This run uses the IHP SG13G2 PDK with a modified .lib file. The gates' delay, capacitance and power values were changed, so the results differ from those of the original IHP SG13G2. The other PDK files (.lef, .gds, wire RC) are unchanged.

==> config.mk <==
export PLATFORM = ihp-sg13g2
export DESIGN_NAME = mem_arbiter3
export DESIGN_NICKNAME = d
export VERILOG_FILES = /design/src/rtl/mem_arbiter3_pkg.sv /design/src/rtl/sel3_32b.sv /design/src/rtl/mem_arbiter3.sv
export SDC_FILE = /design/constraint.sdc
export NUM_CORES = 1
export LEC_CHECK = 0
export ABC_AREA = 1
export BUFFER_PORTS_ARGS = -buffer_cell sg13g2_buf_2
export CORE_MARGIN = 22
export CORE_UTILIZATION = 44
export CTS_CLUSTER_SIZE = 6
export DETAILED_ROUTE_END_ITERATION = 16
export HOLD_SLACK_MARGIN = 0.02
export LIB_FILES = /design/modified/sg13g2_stdcell_typ_1p20V_25C.lib
export PLACE_DENSITY = 0.94
export SLEW_MARGIN = 20
export SYNTH_ARGS = -nofsm -noshare
export SYNTH_HDL_FRONTEND = slang
export SYNTH_SLANG_ARGS = --single-unit
export TNS_END_PERCENT = 10
==> constraint.sdc <==
create_clock -name clk -period 1.2 [get_ports clk]
set_clock_uncertainty 0.05 [all_clocks]
set_input_delay 0 -clock clk [delete_from_list [all_inputs] [get_ports clk]]
set_output_delay 0 -clock clk [all_outputs]
set_load 0.03 [all_outputs]
==> src/rtl/mem_arbiter3_pkg.sv <==
// Shared definitions for the three-requester memory arbiter: FSM state codes,
// mux select codes and the round-robin winner search.
package mem_arbiter3_pkg;

    localparam logic [1:0] ST_IDLE = 2'd0;
    localparam logic [1:0] ST_BUSY = 2'd1;
    localparam logic [1:0] ST_DONE = 2'd2;

    localparam logic [1:0] SEL_R0 = 2'b00;
    localparam logic [1:0] SEL_R1 = 2'b01;
    localparam logic [1:0] SEL_R2 = 2'b10;

    // Walk candidates from farthest to nearest so the nearest requester after
    // 'last' is the one left in pick.
    function automatic logic [1:0] rr_pick(input logic [2:0] req, input logic [1:0] last);
        logic [1:0] pick;
        int idx;
        pick = SEL_R0;
        for (int k = 3; k >= 1; k--) begin
            idx = (int'(last) + k) % 3;
            if (req[idx]) pick = 2'(idx);
        end
        return pick;
    endfunction

    function automatic logic [2:0] onehot3(input logic [1:0] s);
        return 3'b001 << s;
    endfunction

endpackage

==> src/rtl/sel3_32b.sv <==
// Three-way WIDTH-bit selector; the unused select code yields zero.
module sel3_32b #(
    parameter int WIDTH = 32
) (
    input  logic [WIDTH-1:0] in0,
    input  logic [WIDTH-1:0] in1,
    input  logic [WIDTH-1:0] in2,
    input  logic [1:0]       sel,
    output logic [WIDTH-1:0] out
);

    always_comb begin
        case (sel)
            2'b00:   out = in0;
            2'b01:   out = in1;
            2'b10:   out = in2;
            default: out = '0;
        endcase
    end

endmodule

==> src/rtl/mem_arbiter3.sv <==
// Round-robin arbiter giving three requesters one-at-a-time access to a single
// memory port through an IDLE -> BUSY -> DONE handshake.
module mem_arbiter3
    import mem_arbiter3_pkg::*;
#(
    parameter int WIDTH = 32
) (
    input  logic             clk,
    input  logic             reset_n,
    input  logic [2:0]       req,
    input  logic [2:0]       we,
    input  logic [WIDTH-1:0] addr0,
    input  logic [WIDTH-1:0] addr1,
    input  logic [WIDTH-1:0] addr2,
    input  logic [WIDTH-1:0] wdata0,
    input  logic [WIDTH-1:0] wdata1,
    input  logic [WIDTH-1:0] wdata2,
    input  logic             mem_ready,
    input  logic [WIDTH-1:0] mem_rdata,
    output logic             mem_valid,
    output logic             mem_we,
    output logic [WIDTH-1:0] mem_addr,
    output logic [WIDTH-1:0] mem_wdata,
    output logic [1:0]       sel,
    output logic [2:0]       gnt,
    output logic [2:0]       done,
    output logic [WIDTH-1:0] rdata
);

    logic [1:0]       state;
    logic [1:0]       winner;
    logic [1:0]       last;
    logic             we_q;
    logic [1:0]       pick;
    logic             busy;
    logic [WIDTH-1:0] addr_mux;
    logic [WIDTH-1:0] wdata_mux;

    assign pick = rr_pick(req, last);

    // The write enable is latched at grant; address and data follow the winner live.
    always_ff @(posedge clk or negedge reset_n) begin
        if (!reset_n) begin
            state  <= ST_IDLE;
            winner <= SEL_R0;
            last   <= SEL_R2;
            we_q   <= 1'b0;
            rdata  <= '0;
        end else begin
            case (state)
                ST_IDLE: begin
                    if (|req) begin
                        winner <= pick;
                        we_q   <= we[pick];
                        state  <= ST_BUSY;
                    end
                end
                ST_BUSY: begin
                    if (mem_ready) begin
                        state <= ST_DONE;
                        last  <= winner;
                        if (!we_q) rdata <= mem_rdata;
                    end
                end
                ST_DONE: state   <= ST_IDLE;
                default: state   <= ST_IDLE;
            endcase
        end
    end

    assign busy      = (state == ST_BUSY);
    assign mem_valid = busy;
    assign sel       = busy ? winner : SEL_R0;
    assign gnt       = busy ? onehot3(winner) : 3'b000;
    assign done      = (state == ST_DONE) ? onehot3(winner) : 3'b000;
    assign mem_we    = busy & we_q;
    assign mem_addr  = busy ? addr_mux : '0;
    assign mem_wdata = busy ? wdata_mux : '0;

    sel3_32b #(.WIDTH(WIDTH)) u_addr_sel (
        .in0 (addr0),
        .in1 (addr1),
        .in2 (addr2),
        .sel (sel),
        .out (addr_mux)
    );

    sel3_32b #(.WIDTH(WIDTH)) u_wdata_sel (
        .in0 (wdata0),
        .in1 (wdata1),
        .in2 (wdata2),
        .sel (sel),
        .out (wdata_mux)
    );

endmodule

==> ihp-sg13g2_excerpts/config.mk <==
# From ihp-sg13g2/config.mk (excerpt)
# A value set with ?= is a default, which the design's own settings replace.
export DONT_USE_CELLS += \
sg13g2_lgcp_1 \
sg13g2_sighold \
sg13g2_slgcp_1 \
sg13g2_dfrbp_2
export IO_PLACER_V ?= Metal2
export IO_PLACER_H ?= Metal3
export CORE_MARGIN ?= 17.5
export PLACE_DENSITY ?= 0.65
export MIN_ROUTING_LAYER    ?= Metal2
export MAX_ROUTING_LAYER    ?= Metal5
==> ihp-sg13g2_excerpts/tech.lef <==
# From ihp-sg13g2/lef/sg13g2_tech.lef (excerpt)
LAYER Metal1
  TYPE ROUTING ;
  DIRECTION HORIZONTAL ;
  PITCH 0.42 ;
  WIDTH 0.16 ;
END Metal1
LAYER Metal2
  TYPE ROUTING ;
  DIRECTION VERTICAL ;
  PITCH 0.48 ;
  WIDTH 0.20 ;
END Metal2
LAYER Metal3
  TYPE ROUTING ;
  DIRECTION HORIZONTAL ;
  PITCH 0.42 ;
  WIDTH 0.20 ;
END Metal3
LAYER Metal4
  TYPE ROUTING ;
  DIRECTION VERTICAL ;
  PITCH 0.48 ;
  WIDTH 0.20 ;
END Metal4
LAYER Metal5
  TYPE ROUTING ;
  DIRECTION HORIZONTAL ;
  PITCH 0.42 ;
  WIDTH 0.20 ;
END Metal5
# From ihp-sg13g2/lef/sg13g2_stdcell.lef (excerpt)
SITE CoreSite
  CLASS CORE ;
  SIZE 0.48 BY 3.78 ;
END CoreSite
==> ihp-sg13g2_excerpts/setRC.tcl <==
# From ihp-sg13g2/setRC.tcl (excerpt)
# kohm/um and pF/um, for estimates until the routed wires are extracted.
set_layer_rc -layer Metal2 -resistance 2.53519E-03 -capacitance 1.69121E-04
set_layer_rc -layer Metal3 -resistance 1.54329E-03 -capacitance 1.82832E-04
set_layer_rc -layer Metal4 -resistance 6.31424E-04 -capacitance 1.66454E-04
set_layer_rc -layer Metal5 -resistance 6.84051E-04 -capacitance 8.57431E-05
set_wire_rc -signal -resistance 2.07259E-03 -capacitance 1.73072E-04
set_wire_rc -clock -resistance 2.48603E-03 -capacitance 1.44812E-04
==> ihp-sg13g2_excerpts/modified/cells.lib <==
/* Modified .lib (not the original IHP SG13G2 values) */
/* An excerpt, not the whole library; the values are the modified ones that the flow read. It holds,
   for a selection of cell families, the type with the most total area after synthesis of the first
   run. It also covers part of the worst setup path after synthesis of the first run. Some of that
   path's arcs have their delay table, with only the index points near the path's slews and loads.
   Further tables are examples, with their first few index points only. Everything else is left out.
   */
/* /design/modified/sg13g2_stdcell_typ_1p20V_25C.lib (modified) */
library (sg13g2_stdcell_typ_1p20V_25C) {
  delay_model : table_lookup;
  capacitive_load_unit (1,pf);
  leakage_power_unit : "1pW";
  time_unit : "1ns";
  voltage_unit : "1V";
  nom_voltage : 1.2;
  power_lut_template (POWER_7x7ds1) {
    variable_1 : input_transition_time;
    variable_2 : total_output_net_capacitance;
  }
  lu_table_template (TIMING_DELAY_7x7ds1) {
    variable_1 : input_net_transition;
    variable_2 : total_output_net_capacitance;
  }
  power_lut_template (passive_POWER_7x1ds1) {
    variable_1 : input_transition_time;
  }
  cell (sg13g2_a21oi_1) {
    area : 9.072;
    cell_leakage_power : 234.678;
    pin (Y) {
      direction : "output";
      function : "!((A1*A2)+B1)";
      max_capacitance : 0.3;
      timing () {
        related_pin : "A2";
        timing_sense : negative_unate;
        timing_type : combinational;
        cell_rise (TIMING_DELAY_7x7ds1) {
          index_1 ("0.0186, 0.0966, 0.174");
          index_2 ("0.001, 0.0234, 0.039, 0.0648");
          values ( \
            "0.0571433, 0.193909, 0.28787, 0.443258", \
            "0.0864495, 0.228422, 0.32253, 0.477865", \
            "0.104141, 0.257375, 0.352388, 0.507899" \
          );
        }
      }
    }
    pin (A1) {
      direction : "input";
      capacitance : 0.00352629;
      rise_capacitance : 0.00349353;
      fall_capacitance : 0.00355905;
    }
    pin (A2) {
      direction : "input";
      capacitance : 0.0035679;
      rise_capacitance : 0.00362211;
      fall_capacitance : 0.0035137;
    }
    pin (B1) {
      direction : "input";
      capacitance : 0.0033676;
      rise_capacitance : 0.0034501;
      fall_capacitance : 0.00328511;
    }
  }
  cell (sg13g2_and2_1) {
    area : 9.072;
    cell_leakage_power : 247.698;
    pin (X) {
      direction : "output";
      function : "(A*B)";
      max_capacitance : 0.3;
      timing () {
        related_pin : "A";
        timing_sense : positive_unate;
        timing_type : combinational;
        cell_rise (TIMING_DELAY_7x7ds1) {
          index_1 ("0.0186, 0.0966");
          index_2 ("0.001, 0.0234");
          values ( \
            "0.0397785, 0.0810492", \
            "0.0590923, 0.100947" \
          );
        }
      }
    }
    pin (A) {
      direction : "input";
      capacitance : 0.00300022;
      rise_capacitance : 0.00300236;
      fall_capacitance : 0.00299807;
    }
    pin (B) {
      direction : "input";
      capacitance : 0.00299262;
      rise_capacitance : 0.00305561;
      fall_capacitance : 0.00292963;
    }
  }
  cell (sg13g2_buf_4) {
    area : 14.5152;
    pin (X) {
      direction : "output";
      function : "A";
      max_capacitance : 1.2;
      timing () {
        related_pin : "A";
        timing_sense : positive_unate;
        timing_type : combinational;
        cell_rise (TIMING_DELAY_7x7ds1) {
          index_1 ("0.0186, 0.0966");
          index_2 ("0.001, 0.0936");
          values ( \
            "0.0630678, 0.13036", \
            "0.10018, 0.168525" \
          );
        }
      }
    }
    pin (A) {
      direction : "input";
      capacitance : 0.00503492;
      rise_capacitance : 0.00524851;
      fall_capacitance : 0.00482135;
    }
  }
  cell (sg13g2_buf_8) {
    area : 23.5872;
    cell_leakage_power : 872.789;
    pin (X) {
      direction : "output";
      function : "A";
      max_capacitance : 2.4;
    }
    pin (A) {
      direction : "input";
      capacitance : 0.0116495;
      rise_capacitance : 0.011844;
      fall_capacitance : 0.0114549;
    }
  }
  cell (sg13g2_dfrbpq_1) {
    area : 48.9888;
    cell_leakage_power : 750.459;
    pin (Q) {
      direction : "output";
      function : "IQ";
      max_capacitance : 0.3;
      timing () {
        related_pin : "CLK";
        timing_sense : non_unate;
        timing_type : rising_edge;
        cell_fall (TIMING_DELAY_7x7ds1) {
          index_1 ("0.0186, 0.0966");
          index_2 ("0.001, 0.0234, 0.039");
          values ( \
            "0.0848568, 0.115015, 0.134052", \
            "0.105542, 0.135769, 0.154882" \
          );
        }
      }
    }
    pin (CLK) {
      direction : "input";
      capacitance : 0.00265889;
      rise_capacitance : 0.00285058;
      fall_capacitance : 0.00243526;
      internal_power () {
        rise_power (passive_POWER_7x1ds1) {
          index_1 ("0.0186, 0.0966, 0.174");
          values ( \
            "0.00806416, 0.00778216, 0.00780144" \
          );
        }
      }
    }
    pin (D) {
      direction : "input";
      capacitance : 0.00136284;
      rise_capacitance : 0.00135315;
      fall_capacitance : 0.00137253;
    }
    pin (RESET_B) {
      direction : "input";
      capacitance : 0.00488319;
      rise_capacitance : 0.00489273;
      fall_capacitance : 0.00487524;
    }
    ff (IQ,IQN) {
      clear : "RESET_B'";
      clocked_on : "CLK";
      next_state : "D";
    }
  }
  cell (sg13g2_inv_1) {
    area : 5.4432;
    cell_leakage_power : 126.636;
    pin (Y) {
      direction : "output";
      function : "!(A)";
      max_capacitance : 0.3;
    }
    pin (A) {
      direction : "input";
      capacitance : 0.00372769;
      rise_capacitance : 0.00379496;
      fall_capacitance : 0.00366042;
    }
  }
  cell (sg13g2_inv_4) {
    area : 10.8864;
    pin (Y) {
      direction : "output";
      function : "!(A)";
      max_capacitance : 1.2;
      timing () {
        related_pin : "A";
        timing_sense : negative_unate;
        timing_type : combinational;
        cell_rise (TIMING_DELAY_7x7ds1) {
          index_1 ("0.0186, 0.0966");
          index_2 ("0.001, 0.0936");
          values ( \
            "0.0172113, 0.0869419", \
            "0.031998, 0.130629" \
          );
        }
      }
    }
    pin (A) {
      direction : "input";
      capacitance : 0.0145874;
      rise_capacitance : 0.014849;
      fall_capacitance : 0.0143257;
    }
  }
  cell (sg13g2_nand2_1) {
    area : 7.2576;
    cell_leakage_power : 93.4324;
    pin (Y) {
      direction : "output";
      function : "!(A*B)";
      max_capacitance : 0.3;
      timing () {
        related_pin : "A";
        timing_sense : negative_unate;
        timing_type : combinational;
        cell_fall (TIMING_DELAY_7x7ds1) {
          index_1 ("0.0966, 0.174");
          index_2 ("0.001, 0.0234");
          values ( \
            "0.0539898, 0.168911", \
            "0.0670882, 0.205222" \
          );
        }
      }
      internal_power () {
        related_pin : "B";
        rise_power (POWER_7x7ds1) {
          index_1 ("0.0186, 0.0966, 0.174");
          index_2 ("0.001, 0.0234");
          values ( \
            "0.0020716, 0.00222829", \
            "0.00190959, 0.00208372", \
            "0.00203314, 0.00201823" \
          );
        }
      }
    }
    pin (A) {
      direction : "input";
      capacitance : 0.00271277;
      rise_capacitance : 0.00275198;
      fall_capacitance : 0.00267357;
    }
    pin (B) {
      direction : "input";
      capacitance : 0.00279943;
      rise_capacitance : 0.00291027;
      fall_capacitance : 0.00268859;
    }
  }
  cell (sg13g2_nor2_1) {
    area : 7.2576;
    cell_leakage_power : 132.678;
    pin (Y) {
      direction : "output";
      function : "!(A+B)";
      max_capacitance : 0.3;
    }
    pin (A) {
      direction : "input";
      capacitance : 0.00398329;
      rise_capacitance : 0.00394596;
      fall_capacitance : 0.00402063;
    }
    pin (B) {
      direction : "input";
      capacitance : 0.00382397;
      rise_capacitance : 0.00392053;
      fall_capacitance : 0.0037274;
    }
  }
  cell (sg13g2_nor2_2) {
    area : 10.8864;
    pin (Y) {
      direction : "output";
      function : "!(A+B)";
      max_capacitance : 0.3;
      timing () {
        related_pin : "A";
        timing_sense : negative_unate;
        timing_type : combinational;
        cell_rise (TIMING_DELAY_7x7ds1) {
          index_1 ("0.0186, 0.0966");
          index_2 ("0.001, 0.0234, 0.039");
          values ( \
            "0.0409704, 0.110451, 0.157622", \
            "0.0652372, 0.142374, 0.190373" \
          );
        }
      }
    }
    pin (A) {
      direction : "input";
      capacitance : 0.00760235;
      rise_capacitance : 0.00754246;
      fall_capacitance : 0.00766224;
    }
    pin (B) {
      direction : "input";
      capacitance : 0.00734166;
      rise_capacitance : 0.00753397;
      fall_capacitance : 0.00714934;
    }
  }
  cell (sg13g2_o21ai_1) {
    area : 9.072;
    cell_leakage_power : 154.501;
    pin (Y) {
      direction : "output";
      function : "!((A1+A2)*B1)";
      max_capacitance : 0.3;
      timing () {
        related_pin : "A1";
        timing_sense : negative_unate;
        timing_type : combinational;
        cell_rise (TIMING_DELAY_7x7ds1) {
          index_1 ("0.0186, 0.0966");
          index_2 ("0.001, 0.0234, 0.039");
          values ( \
            "0.046789, 0.156539, 0.231689", \
            "0.0667438, 0.179222, 0.25457" \
          );
        }
      }
      internal_power () {
        related_pin : "B1";
        rise_power (POWER_7x7ds1) {
          index_1 ("0.0186, 0.0966");
          index_2 ("0.001, 0.0234, 0.039");
          values ( \
            "0.00214041, 0.00278949, 0.00277986", \
            "0.00194658, 0.00249118, 0.00254044" \
          );
        }
      }
    }
    pin (A1) {
      direction : "input";
      capacitance : 0.00337155;
      rise_capacitance : 0.00346418;
      fall_capacitance : 0.00327892;
    }
    pin (A2) {
      direction : "input";
      capacitance : 0.0033406;
      rise_capacitance : 0.00352754;
      fall_capacitance : 0.00315366;
    }
    pin (B1) {
      direction : "input";
      capacitance : 0.00320963;
      rise_capacitance : 0.00329962;
      fall_capacitance : 0.00311964;
    }
  }
  cell (sg13g2_xor2_1) {
    area : 14.5152;
    cell_leakage_power : 277.226;
    pin (X) {
      direction : "output";
      function : "(A^B)";
      max_capacitance : 0.3;
      timing () {
        related_pin : "A";
        timing_sense : non_unate;
        timing_type : combinational;
        cell_rise (TIMING_DELAY_7x7ds1) {
          index_1 ("0.0186, 0.0966, 0.174");
          index_2 ("0.001, 0.0234, 0.039");
          values ( \
            "0.0340612, 0.110587, 0.162999", \
            "0.050657, 0.129785, 0.182368", \
            "0.060813, 0.145945, 0.198968" \
          );
        }
      }
    }
    pin (A) {
      direction : "input";
      capacitance : 0.00804338;
      rise_capacitance : 0.00813911;
      fall_capacitance : 0.00794763;
    }
    pin (B) {
      direction : "input";
      capacitance : 0.00718985;
      rise_capacitance : 0.00730348;
      fall_capacitance : 0.00707623;
    }
  }
}
The following results are with the modified .lib, not the original.
The excerpt's cells in the synthesized netlist of the first run
{"lib_cell": "dfrbpq_1", "count": 39, "total_area_um2": 1910.6}
{"lib_cell": "nand2_1", "count": 121, "total_area_um2": 878.2}
{"lib_cell": "o21ai_1", "count": 85, "total_area_um2": 771.1}
{"lib_cell": "a21oi_1", "count": 71, "total_area_um2": 644.1}
{"lib_cell": "and2_1", "count": 62, "total_area_um2": 562.5}
{"lib_cell": "inv_1", "count": 87, "total_area_um2": 473.6}
{"lib_cell": "buf_8", "count": 8, "total_area_um2": 188.7}
{"lib_cell": "buf_4", "count": 8, "total_area_um2": 116.1}
{"lib_cell": "nor2_1", "count": 6, "total_area_um2": 43.5}
{"lib_cell": "inv_4", "count": 3, "total_area_um2": 32.7}
{"lib_cell": "nor2_2", "count": 3, "total_area_um2": 32.7}
{"lib_cell": "xor2_1", "count": 1, "total_area_um2": 14.5}
{"lib_cell": "other types (9)", "count": 37, "total_area_um2": 333.7}
{"lib_cell": "total", "count": 531, "total_area_um2": 6001.9}

Cell delays on the worst setup path before layout of the first run
Ideal clock, no wire load.
{"block": "synth_launch", "kind": "register to output", "launch_clock_arrival_ns": 0.0000}
{"lib_cell": "dfrbpq_1", "pins": "CLK->Q", "edges": "rise->fall", "in_slew_ns": 0.0000, "fanout": 1, "output_load_pF": 0.0143, "arc_delay_ns": 0.0979}
{"lib_cell": "inv_4", "pins": "A->Y", "edges": "fall->rise", "in_slew_ns": 0.0290, "fanout": 5, "output_load_pF": 0.0200, "arc_delay_ns": 0.0342}
{"lib_cell": "nand2_2", "pins": "A->Y", "edges": "rise->fall", "in_slew_ns": 0.0305, "fanout": 1, "output_load_pF": 0.0114, "arc_delay_ns": 0.0558}
{"lib_cell": "buf_8", "pins": "A->X", "edges": "fall->fall", "in_slew_ns": 0.0493, "fanout": 9, "output_load_pF": 0.0598, "arc_delay_ns": 0.0877}
{"lib_cell": "nor2_2", "pins": "A->Y", "edges": "fall->rise", "in_slew_ns": 0.0343, "fanout": 1, "output_load_pF": 0.0052, "arc_delay_ns": 0.0593}
{"lib_cell": "buf_4", "pins": "A->X", "edges": "rise->rise", "in_slew_ns": 0.0465, "fanout": 10, "output_load_pF": 0.0354, "arc_delay_ns": 0.1015}
{"lib_cell": "buf_2", "pins": "A->X", "edges": "rise->rise", "in_slew_ns": 0.0468, "fanout": 10, "output_load_pF": 0.0548, "arc_delay_ns": 0.1347}
{"lib_cell": "nand2_1", "pins": "A->Y", "edges": "rise->fall", "in_slew_ns": 0.1071, "fanout": 1, "output_load_pF": 0.0035, "arc_delay_ns": 0.0690}
{"lib_cell": "a21oi_1", "pins": "A2->Y", "edges": "fall->rise", "in_slew_ns": 0.0496, "fanout": 1, "output_load_pF": 0.0300, "arc_delay_ns": 0.2474}
{"block": "synth_path_end", "t_arrival_ns": 0.8874, "required_ns": 1.1500, "slack_ns": 0.2626}

The following results are with the modified .lib, not the original.
==> results of run 1 <==
==> layout make-up <==
class | instances | area [um2] | share of cell area
clock buffer | 10 | 138 | 0.0134
inverter | 93 | 546 | 0.0529
sequential | 39 | 1920 | 0.186
multi-input combinational | 365 | 3190 | 0.309
timing repair buffer | 445 | 4530 | 0.439
==> per-layer routing <==
metal   part of all wire  wire length, um  vias to the layer above  track usage
Metal3              0.48            14100                      361        0.241
Metal5            0.0038              113                        -      0.00191
Metal1                 -                -                     2529            -
Metal2              0.44            12900                     2396        0.327
Metal4             0.081             2380                        4       0.0104
==> path summary, 6_finish.rpt <==
| kind | to | slack, ps | cells after the start |
|---|---|---|---|
| max | mem_addr[25] | 8 | 9 |
| min in group clk | winner[0] | 60 | 5 |
| max in group asynchronous | rdata[12] | 850 | 3 |
| max reg2reg | rdata[25] | 110 | 12 |
| min reg2reg | rdata[13] | 130 | 2 |
| min | rdata[16] | 40 | 2 |
==> registers in the layout, summed over array words and instances, names as in the netlist <==
signal,flops
rdata,32
last,2
we_q,1
state,2
winner,2
==> timing repair <==
action | CTS | global route
pin swaps | 0 | 10
gates resized for setup | 16 | 72
setup buffers | 2 | 9
hold buffers | 37 | 0
setup endpoints to repair | 62 | 62
endpoints found under the hold margin | 38 | 0
==> worst register-to-register path, stage delays in order, from the launching register on <==
cell and delay, ps:
dfrbpq_2 110, inv_4 20, nand2_2 70, buf_8 90
inv_8 30, buf_1 60, nand2_2 80, inv_2 50
nand2_2 130, buf_4 120, buf_2 100, nand2_1 60
o21ai_1 40
==> metrics by stage <==
step | setup TNS [ps] | hold WS, ps | instance area (um2) | setup slack, ps | util
floorplan | 0 | 0.0590 | 6000 | 263 | -
global placement | 0 | 69.8 | 9090 | 124 | 0.687
detailed placement | 0 | 69.3 | 9090 | 99.5 | 0.687
CTS | -26.6 | 28.0 | 9890 | -7.47 | 0.748
global route | -691 | 45.2 | 10300 | -53.6 | 0.781
finish | 0 | 44.8 | 10300 | 8.06 | 0.781
==> synthesized netlist by cell type, drive strengths merged <==
library cell and n:
a21oi 71, a22oi 3, and2 62, buf 34, dfrbpq 39, inv 93, nand2 124, nand2b 1
nand3 6, nor2 9, nor3 3, o21ai 85, xor2 1
==> logic make-up after synthesis <==
logic type / after synthesis
compound gates: 159
xor+xnor: 1
buf+inv: 127
flops: 39
simple gates: 205
==> power by group through the flow <==
| stage | clock (uW) | combinational [uW] | sequential, uW |
|---|---|---|---|
| 2_1_floorplan | 0 | 3340 | 2520 |
| 3_3_place_gp | 0 | 5580 | 2140 |
| 3_5_place_dp | 0 | 5690 | 2140 |
| 4_1_cts | 511 | 5840 | 2150 |
| 5_1_grt | 568 | 6920 | 2230 |
| 6_report | 520 | 6530 | 2190 |
==> cells in the final DEF, fill, tap and decap left out, types with 5 or more instances in the layout <==
cell type and instances:
a21oi_1 59, a21oi_2 12, and2_1 62, buf_1 28
buf_2 353, buf_4 26, buf_8 10, dfrbpq_1 36
dlygate4sd3_1 37, inv_1 85, nand2_1 115, nand2_2 9
nand3_1 6, nor2_1 5, o21ai_1 85
==> run_results.csv, run 1 <==
group,metric,value,unit
placement,dp_hpwl,23200,um
power,internal_power,4380,uW
synthesis,avgSynthCellArea,11.3,um2
timing,hold_violations,0,
timing,rsz0062_at_grt,"yes",
timing,drv_slew,0,
critical_path,endpoint_kind,"primary output",
clock_tree,cts.sinks,39,
critical_path,cpPeakStageDelay,150,ps
grt,antenna_found_initial,0,
synthesis,synth_comb_area_leader,"simple AND/OR/NAND/NOR gates",
die,initial_utilization,0.454,
synthesis,yosysTopAreaCellShare,0.318,
route,wirelength,29500,um
run_status,status,"finished clean",
synthesis,postSynthCellCount,531,
die,rows,30,
clock_tree,clkSlewWorstSetupHoldPaths,40,ps
die,taps,0,
route,route.detailed.drc,0,
synthesis,synth_area,6000,um2
cells_and_area,final_cells,952,
route,drt_iter0_drc,513,
grt,grt_pass1_wl,39600,um
die,die-area,25900,um2
critical_path,cpMaxStageDelayCell,"nor2_2",
cells_and_area,final_nets,1186,
die,coreArea,13200,um2
power,swShare,0.525,
power,p_sw,4850,uW
cells_and_area,fillers,551,
synthesis,synth-compound-area-share,0.241,
critical_path,crit_start,"winner[1]",
power,leakage,0.472,uW
synthesis,synth-xor-area-share,0.00242,
critical_path,crit_buf_inv,5,
die,die_width,161,um
critical_path,cp_max_fo,8,
clock_tree,cts_made_buffers,9,
synthesis,seq_area_frac_synth,0.318,
cells_and_area,antenna_cells,0,
die,die_h,161,um
timing,fin_crit_sh,0.993,
cells_and_area,drive_gt1_frac,0.447,
placement,portBuffers,338,
critical_path,r2r-start,"state[1]",
synthesis,ys_top_cells_by_area,"dfrbpq_1, nand2_1, o21ai_1",
synthesis,synth_cell_types,21,
timing,drv_fanout,0,
critical_path,path_class,"register to primary output",
clock_tree,cts-root-buf,"buf_4",
flow_run,maxCapViolations,0,
route,drtPass1Iterations,4,
grt,overflow,0,
timing,tightest_slew,197,ps
cells_and_area,area.growth.synth_to_final,72.0,%
route,antenna_left,0,
placement,place.gp.congestion,0.769,
route,vias,5290,
power,finalPower,9240,uW
power,power_frac_comb,0.706,
critical_path,cp_top_family,"buffers and inverters",
timing,finalSetupViolCount,0,
critical_path,cp.required,1150,ps
grt,track_usage,0.143,
clock_tree,cts_buffer_depth,2,
timing,finalWorstPathRequiredPeriod,1190,ps
power,clockPowerShare,0.056,
grt,grt_pass1_vias,4726,
placement,place.detailed.instances,894,
synthesis,yosys.area_share.simple,0.273,
power,p_per_area,895,nW/um2
clock_tree,cts_tree,"built",
critical_path,crit_chain,"inv_4, nor2_2, inv_2, nor2_2, buf_8, buf_8, nand2_1, a21oi_1, buf_2",
power,seqPwrFrac,0.237,
synthesis,synth_top_cell_by_area,"dfrbpq_1",
timing,max_slew_margin,0.921,
synthesis,yosys_register_bits,39,
critical_path,start_kind,"register",
clock_tree,insertion_delay,200,ps
power,vdd_drop_max,24.3,mV
timing,fmax,839,MHz
synthesis,yosysWarnings,1,
clock_tree,cts_max_level,3,
synthesis,synth_nets,764,
route,avgRoutedWirePerCell,31.0,um
critical_path,critPathArrivalTime,1140,ps
die,ios,339,
route,via_per_inst,5.56,
synthesis,synth_mux_area_frac,0,
grt,grt_max_degree,9,
worst_hold_path,hp-class,"primary input to asynchronous set/reset pin",
Note: power is estimated with default switching activity, not from simulation.
==> run 2: changes to the inputs <==
CORE_ASPECT_RATIO = 1.25   (was default)
SETUP_SLACK_MARGIN = 0.3   (was default)
The following results are with the modified .lib, not the original.
==> run_results.csv, run 2 (synthesis results as in run 1) <==
group,metric,value,unit
run_status,status,"complete, but fails checks",
cells_and_area,final_cell_area,11800,um2
clock_tree,cts.sinks,39,
critical_path,start_kind,"register",
critical_path,endpoint_kind,"primary output",
die,die_width,148,um
timing,max_slew_margin,0.914,
timing,fin_crit_sh,1.06,
critical_path,path_class,"register to primary output",
grt,track_usage,0.165,
cells_and_area,layout_commonest_cell,"buf_2",
cells_and_area,fillers,318,
cells_and_area,drive_gt1_frac,0.538,
placement,portBuffers,338,
power,finalPower,11300,uW
critical_path,cp_max_fo,6,
grt,grt_pass1_vias,5273,
route,avgRoutedWirePerCell,39.7,um
run_status,violations,"setup timing",
power,p_per_area,958,nW/um2
timing,fmax,790,MHz
clock_tree,cts-root-buf,"buf_4",
critical_path,cp.required,1150,ps
timing,drv_fanout,0,
critical_path,crit_buf_inv,5,
grt,grt_max_degree,9,
critical_path,crit_top_cell,"buf_8",
clock_tree,insertion_delay,210,ps
timing,tightest_slew,215,ps
cells_and_area,antenna_cells,0,
cells_and_area,largest_reg_flops,32,
placement,dpl_cell_area,9100,um2
placement,place.gp.congestion,0.716,
die,die_h,175,um
clock_tree,cts_max_level,3,
placement,dp_hpwl,23200,um
critical_path,cpMaxStageDelayCell,"nor2_2",
timing,tns,-748,ps
die,taps,0,
grt,overflow,0,
clock_tree,clkSlewWorstSetupHoldPaths,40,ps
route,wirelength,38700,um
critical_path,r2r-start,"state[1]",
cells_and_area,final_nets,1210,
clock_tree,cts_made_buffers,9,
cells_and_area,multi_input_area,3540,um2
cells_and_area,area.growth.synth_to_final,95.9,%
cells_and_area,final-seq-area,1920,um2
timing,hold_violations,0,
critical_path,cpPeakStageDelay,150,ps
grt,grt_pass1_wl,45400,um
worst_hold_path,hold_start,"req[0]",
grt,antenna_found_initial,0,
timing,finalWorstPathRequiredPeriod,1270,ps
die,initial_utilization,0.448,
die,ios,339,
route,route.detailed.drc,0,
worst_hold_path,hp-class,"primary input to register",
timing,whs,35.7,ps
route,antenna_left,0,
die,rows,34,
timing,drv_slew,0,
clock_tree,cts_buffer_depth,2,
cells_and_area,final_cell_mix,"buf_2, o21ai_1, inv_1",
die,coreArea,13400,um2
route,vias,6424,
clock_tree,cts_tree,"built",
route,drt_iter0_drc,715,
flow_run,maxCapViolations,0,
critical_path,crit_chain,"inv_4, nand2_2, buf_8, nor2_2, buf_8, buf_8, nand2_1, a21oi_1, buf_2",
timing,finalSetupViolCount,27,
critical_path,critPathArrivalTime,1220,ps
timing,rsz0062_at_grt,"yes",
power,vdd_drop_max,22.9,mV
critical_path,cp_top_family,"buffers and inverters",
cells_and_area,top_register,"rdata",
timing,worst_slack,-66.4,ps
critical_path,crit_start,"state[1]",
power,leakage,0.417,uW
cells_and_area,fin_util,0.879,
route,via_per_inst,6.58,
die,die-area,25900,um2
route,drtPass1Iterations,5,
run 2: where the power goes:
group	total, uW	internal [uW]	switching [uW]
combinational	8490	3240	5250
sequential	2250	1890	351
clock	535	233	302
total	11300	5370	5910
run 2: cell type report:
cell class / instances / area share
sequential: 39 / 0.163
timing repair buffer: 469 / 0.477
clock buffer: 10 / 0.0117
multi-input combinational: 365 / 0.301
inverter: 93 / 0.0469
run 2: repair_timing:
action / 4_1_cts / 5_1_grt
setup buffers: 26 / 4
pin swaps: 25 / 48
gates resized for setup: 119 / 152
hold buffers: 38 / 0
endpoints found under the hold margin: 41 / 0
endpoints found under the setup margin: 101 / 109
run 2: path summary, 6_finish.rpt:
path | to | slack [ps] | cells after the start
min in group asynchronous | rdata[8] | 260 | 2
max in group asynchronous | rdata[14] | 390 | 4
min reg2reg | rdata[12] | 120 | 2
max | mem_addr[2] | -70 | 9
min | winner[0] | 40 | 4
max reg2reg | rdata[11] | 70 | 11
run 2: layer usage:
layer | routed length [um] | up-vias | GRT usage
Metal5 | 369 | - | 0.00111
Metal4 | 6980 | 70 | 0.0361
Metal3 | 16400 | 850 | 0.250
Metal2 | 15000 | 2923 | 0.393
Metal1 | - | 2581 | -
run 2: metrics by stage:
| stage | setup slack [ps] | cells |
|---|---|---|
| 2_1_floorplan | 263 | 531 |
| 3_3_place_gp | 117 | 898 |
| 3_5_place_dp | 109 | 898 |
| 4_1_cts | 49.9 | 972 |
| 5_1_grt | -130 | 976 |
| 6_report | -66.4 | 976 |
run 2: worst register-to-register path, stage delays in order, from the launching register on:
cell and delay, ps:
dfrbpq_2 110, inv_4 30, nand2_2 70, buf_8 90
inv_8 30, buf_1 60, nand2_2 90, inv_2 50
nand2_2 160, buf_16 140, buf_16 80, o21ai_1 80
==> run 3: changes to the inputs <==
CAP_MARGIN = 20   (was default)
CELL_PAD_IN_SITES_DETAIL_PLACEMENT = 0   (was default)
CELL_PAD_IN_SITES_GLOBAL_PLACEMENT = 2   (was default)
CORE_UTILIZATION = 21   (was 44)
PLACE_DENSITY = 0.92   (was 0.94)
The following results are with the modified .lib, not the original.
==> run_results.csv, run 3 (synthesis results as in run 1) <==
group,metric,value,unit
clock_tree,cts_buffer_depth,2,
placement,place.detailed.instances,903,
timing,fmax,891,MHz
timing,fin_crit_sh,0.936,
cells_and_area,top_register,"rdata",
clock_tree,clkSlewWorstSetupHoldPaths,30,ps
critical_path,reg2reg_slack,170,ps
timing,tightest_slew,230,ps
grt,track_usage,0.0775,
die,rows,49,
timing,drv_fanout,0,
critical_path,critPathArrivalTime,1070,ps
timing,max_slew_margin,0.908,
placement,portBuffers,338,
power,leakage,2.20,uW
grt,grt_pass1_vias,4946,
grt,grt_pass1_wl,38600,um
cells_and_area,final_cells,975,
placement,dp_hpwl,23200,um
cells_and_area,final_nets,1209,
die,die-area,45500,um2
route,antenna_left,0,
cells_and_area,drive_gt1_frac,0.447,
critical_path,cpMaxStageDelayCell,"buf_2",
worst_hold_path,min_to,"winner[1]",
run_status,status,"finished clean",
grt,overflow,0,
worst_hold_path,hold_start,"req[1]",
clock_tree,cts_tree,"built",
route,wirelength,27300,um
placement,dpl_cell_area,9280,um2
placement,pre_cts_slack,120,ps
critical_path,crit_chain,"buf_4, nor2_2, inv_2, nor2_2, buf_8, buf_1, nand2_1, a21oi_1, buf_2",
route,drtPass1Iterations,4,
timing,tns,0,ps
route,avgRoutedWirePerCell,28.0,um
critical_path,cp_max_fo,8,
flow_run,maxCapViolations,0,
timing,finalWorstPathRequiredPeriod,1120,ps
route,vias,4882,
timing,drv_slew,0,
clock_tree,cts_max_level,3,
clock_tree,cts-root-buf,"buf_8",
die,coreArea,27900,um2
route,via_per_inst,5.01,
cells_and_area,antenna_cells,0,
die,die_width,195,um
power,finalPower,10100,uW
critical_path,path_class,"register to primary output",
power,vdd_drop_max,17.1,mV
cells_and_area,largest_reg_flops,32,
grt,antenna_found_initial,0,
timing,worst_slack,77.2,ps
critical_path,worstRegToRegCells,12,
clock_tree,cts.sinks,39,
critical_path,r2r-start,"state[1]",
grt,grt_max_degree,9,
worst_hold_path,hold_depth,6,
route,drt_iter0_drc,218,
critical_path,endpoint_kind,"primary output",
clock_tree,insertion_delay,160,ps
route,route.detailed.drc,0,
cells_and_area,area.growth.synth_to_final,83.6,%
die,initial_utilization,0.215,
die,die_h,233,um
critical_path,r2r_end,"rdata[30]",
critical_path,cp.required,1150,ps
critical_path,crit_top_cell,"nor2_2",
cells_and_area,layout_commonest_cell,"buf_2",
die,taps,0,
cells_and_area,final_cell_area,11000,um2
placement,place.gp.congestion,0.647,
worst_hold_path,hp-class,"primary input to register",
power,p_per_area,916,nW/um2
critical_path,cpPeakStageDelay,120,ps
timing,hold_violations,0,
clock_tree,cts_made_buffers,9,
critical_path,start_kind,"register",
timing,finalSetupViolCount,0,
die,ios,339,
cells_and_area,final_cell_mix,"buf_2, nand2_1, o21ai_1",
timing,rsz0062_at_grt,"yes",
==> run 3: cell count changes in the layout (fill, tap and decap cells not counted), moves of 16 or more <==
cell     before  now
a21oi_1      30   59
a21oi_2      41   12
buf_2       317  333
buf_4        35   14
nand2_1      68  116
nand2_2      56    8
==> run 3: per-layer routing <==
metal   global-route usage  vias to the layer above  wire length (um)
Metal5                   0                        -                 0
Metal2               0.188                     2222             14500
Metal3               0.128                       77             12400
Metal1                   -                     2583                 -
Metal4            0.000685                        0               431
==> run 3: how the worst max path moves through the flow <==
stage              start       endpoint  slack [ps]  cells past startpoint
3_5_place_dp    state[1]  mem_wdata[21]         120                      8
3_3_place_gp    state[1]   mem_addr[21]         120                      7
2_1_floorplan   state[1]  mem_wdata[22]         260                      8
6_report       winner[1]    mem_addr[2]          80                      9
4_1_cts        winner[1]    mem_addr[6]          60                     11
5_1_grt        winner[1]    mem_addr[2]          -2                      9
==> run 3: through the flow <==
| stage | hold WS [ps] | utilization |
|---|---|---|
| floorplan | 0.0590 | - |
| finish | 85.9 | 0.395 |
| global route | 92.3 | 0.395 |
| global placement | 77.6 | 0.333 |
| detailed placement | 81.0 | 0.333 |
| CTS | 80.1 | 0.381 |
==> run 3: what timing repair did <==
item | CTS | global route
setup buffers | 19 | 5
hold buffers | 38 | 0
hold endpoints to repair | 42 | 0
gates resized for setup | 62 | 52
pin swaps | 14 | 12
setup endpoints to repair | 101 | 105
==> run 3: report_power, final <==
part           total (uW)  switching [uW]  internal [uW]
combinational        7120            4370           2750
clock                 822             362            459
sequential           2150             252           1900
==> run 3: critical path, delay by kind of cell, from the launching register on <==
kind                   cells  cell delay (ps)
AO/OA/AOI/OAI              1              100
buffers and inverters      5              460
flip-flops                 1              110
AND/OR/NAND/NOR            3              250
==> run 3: area by class of cell <==
cell class	count	area [um2]
inverters	93	566
fillers	1859	16900
multi-input cells	365	3190
flip-flops and latches	39	1920
clock buffers	10	220
repair buffers	468	5120
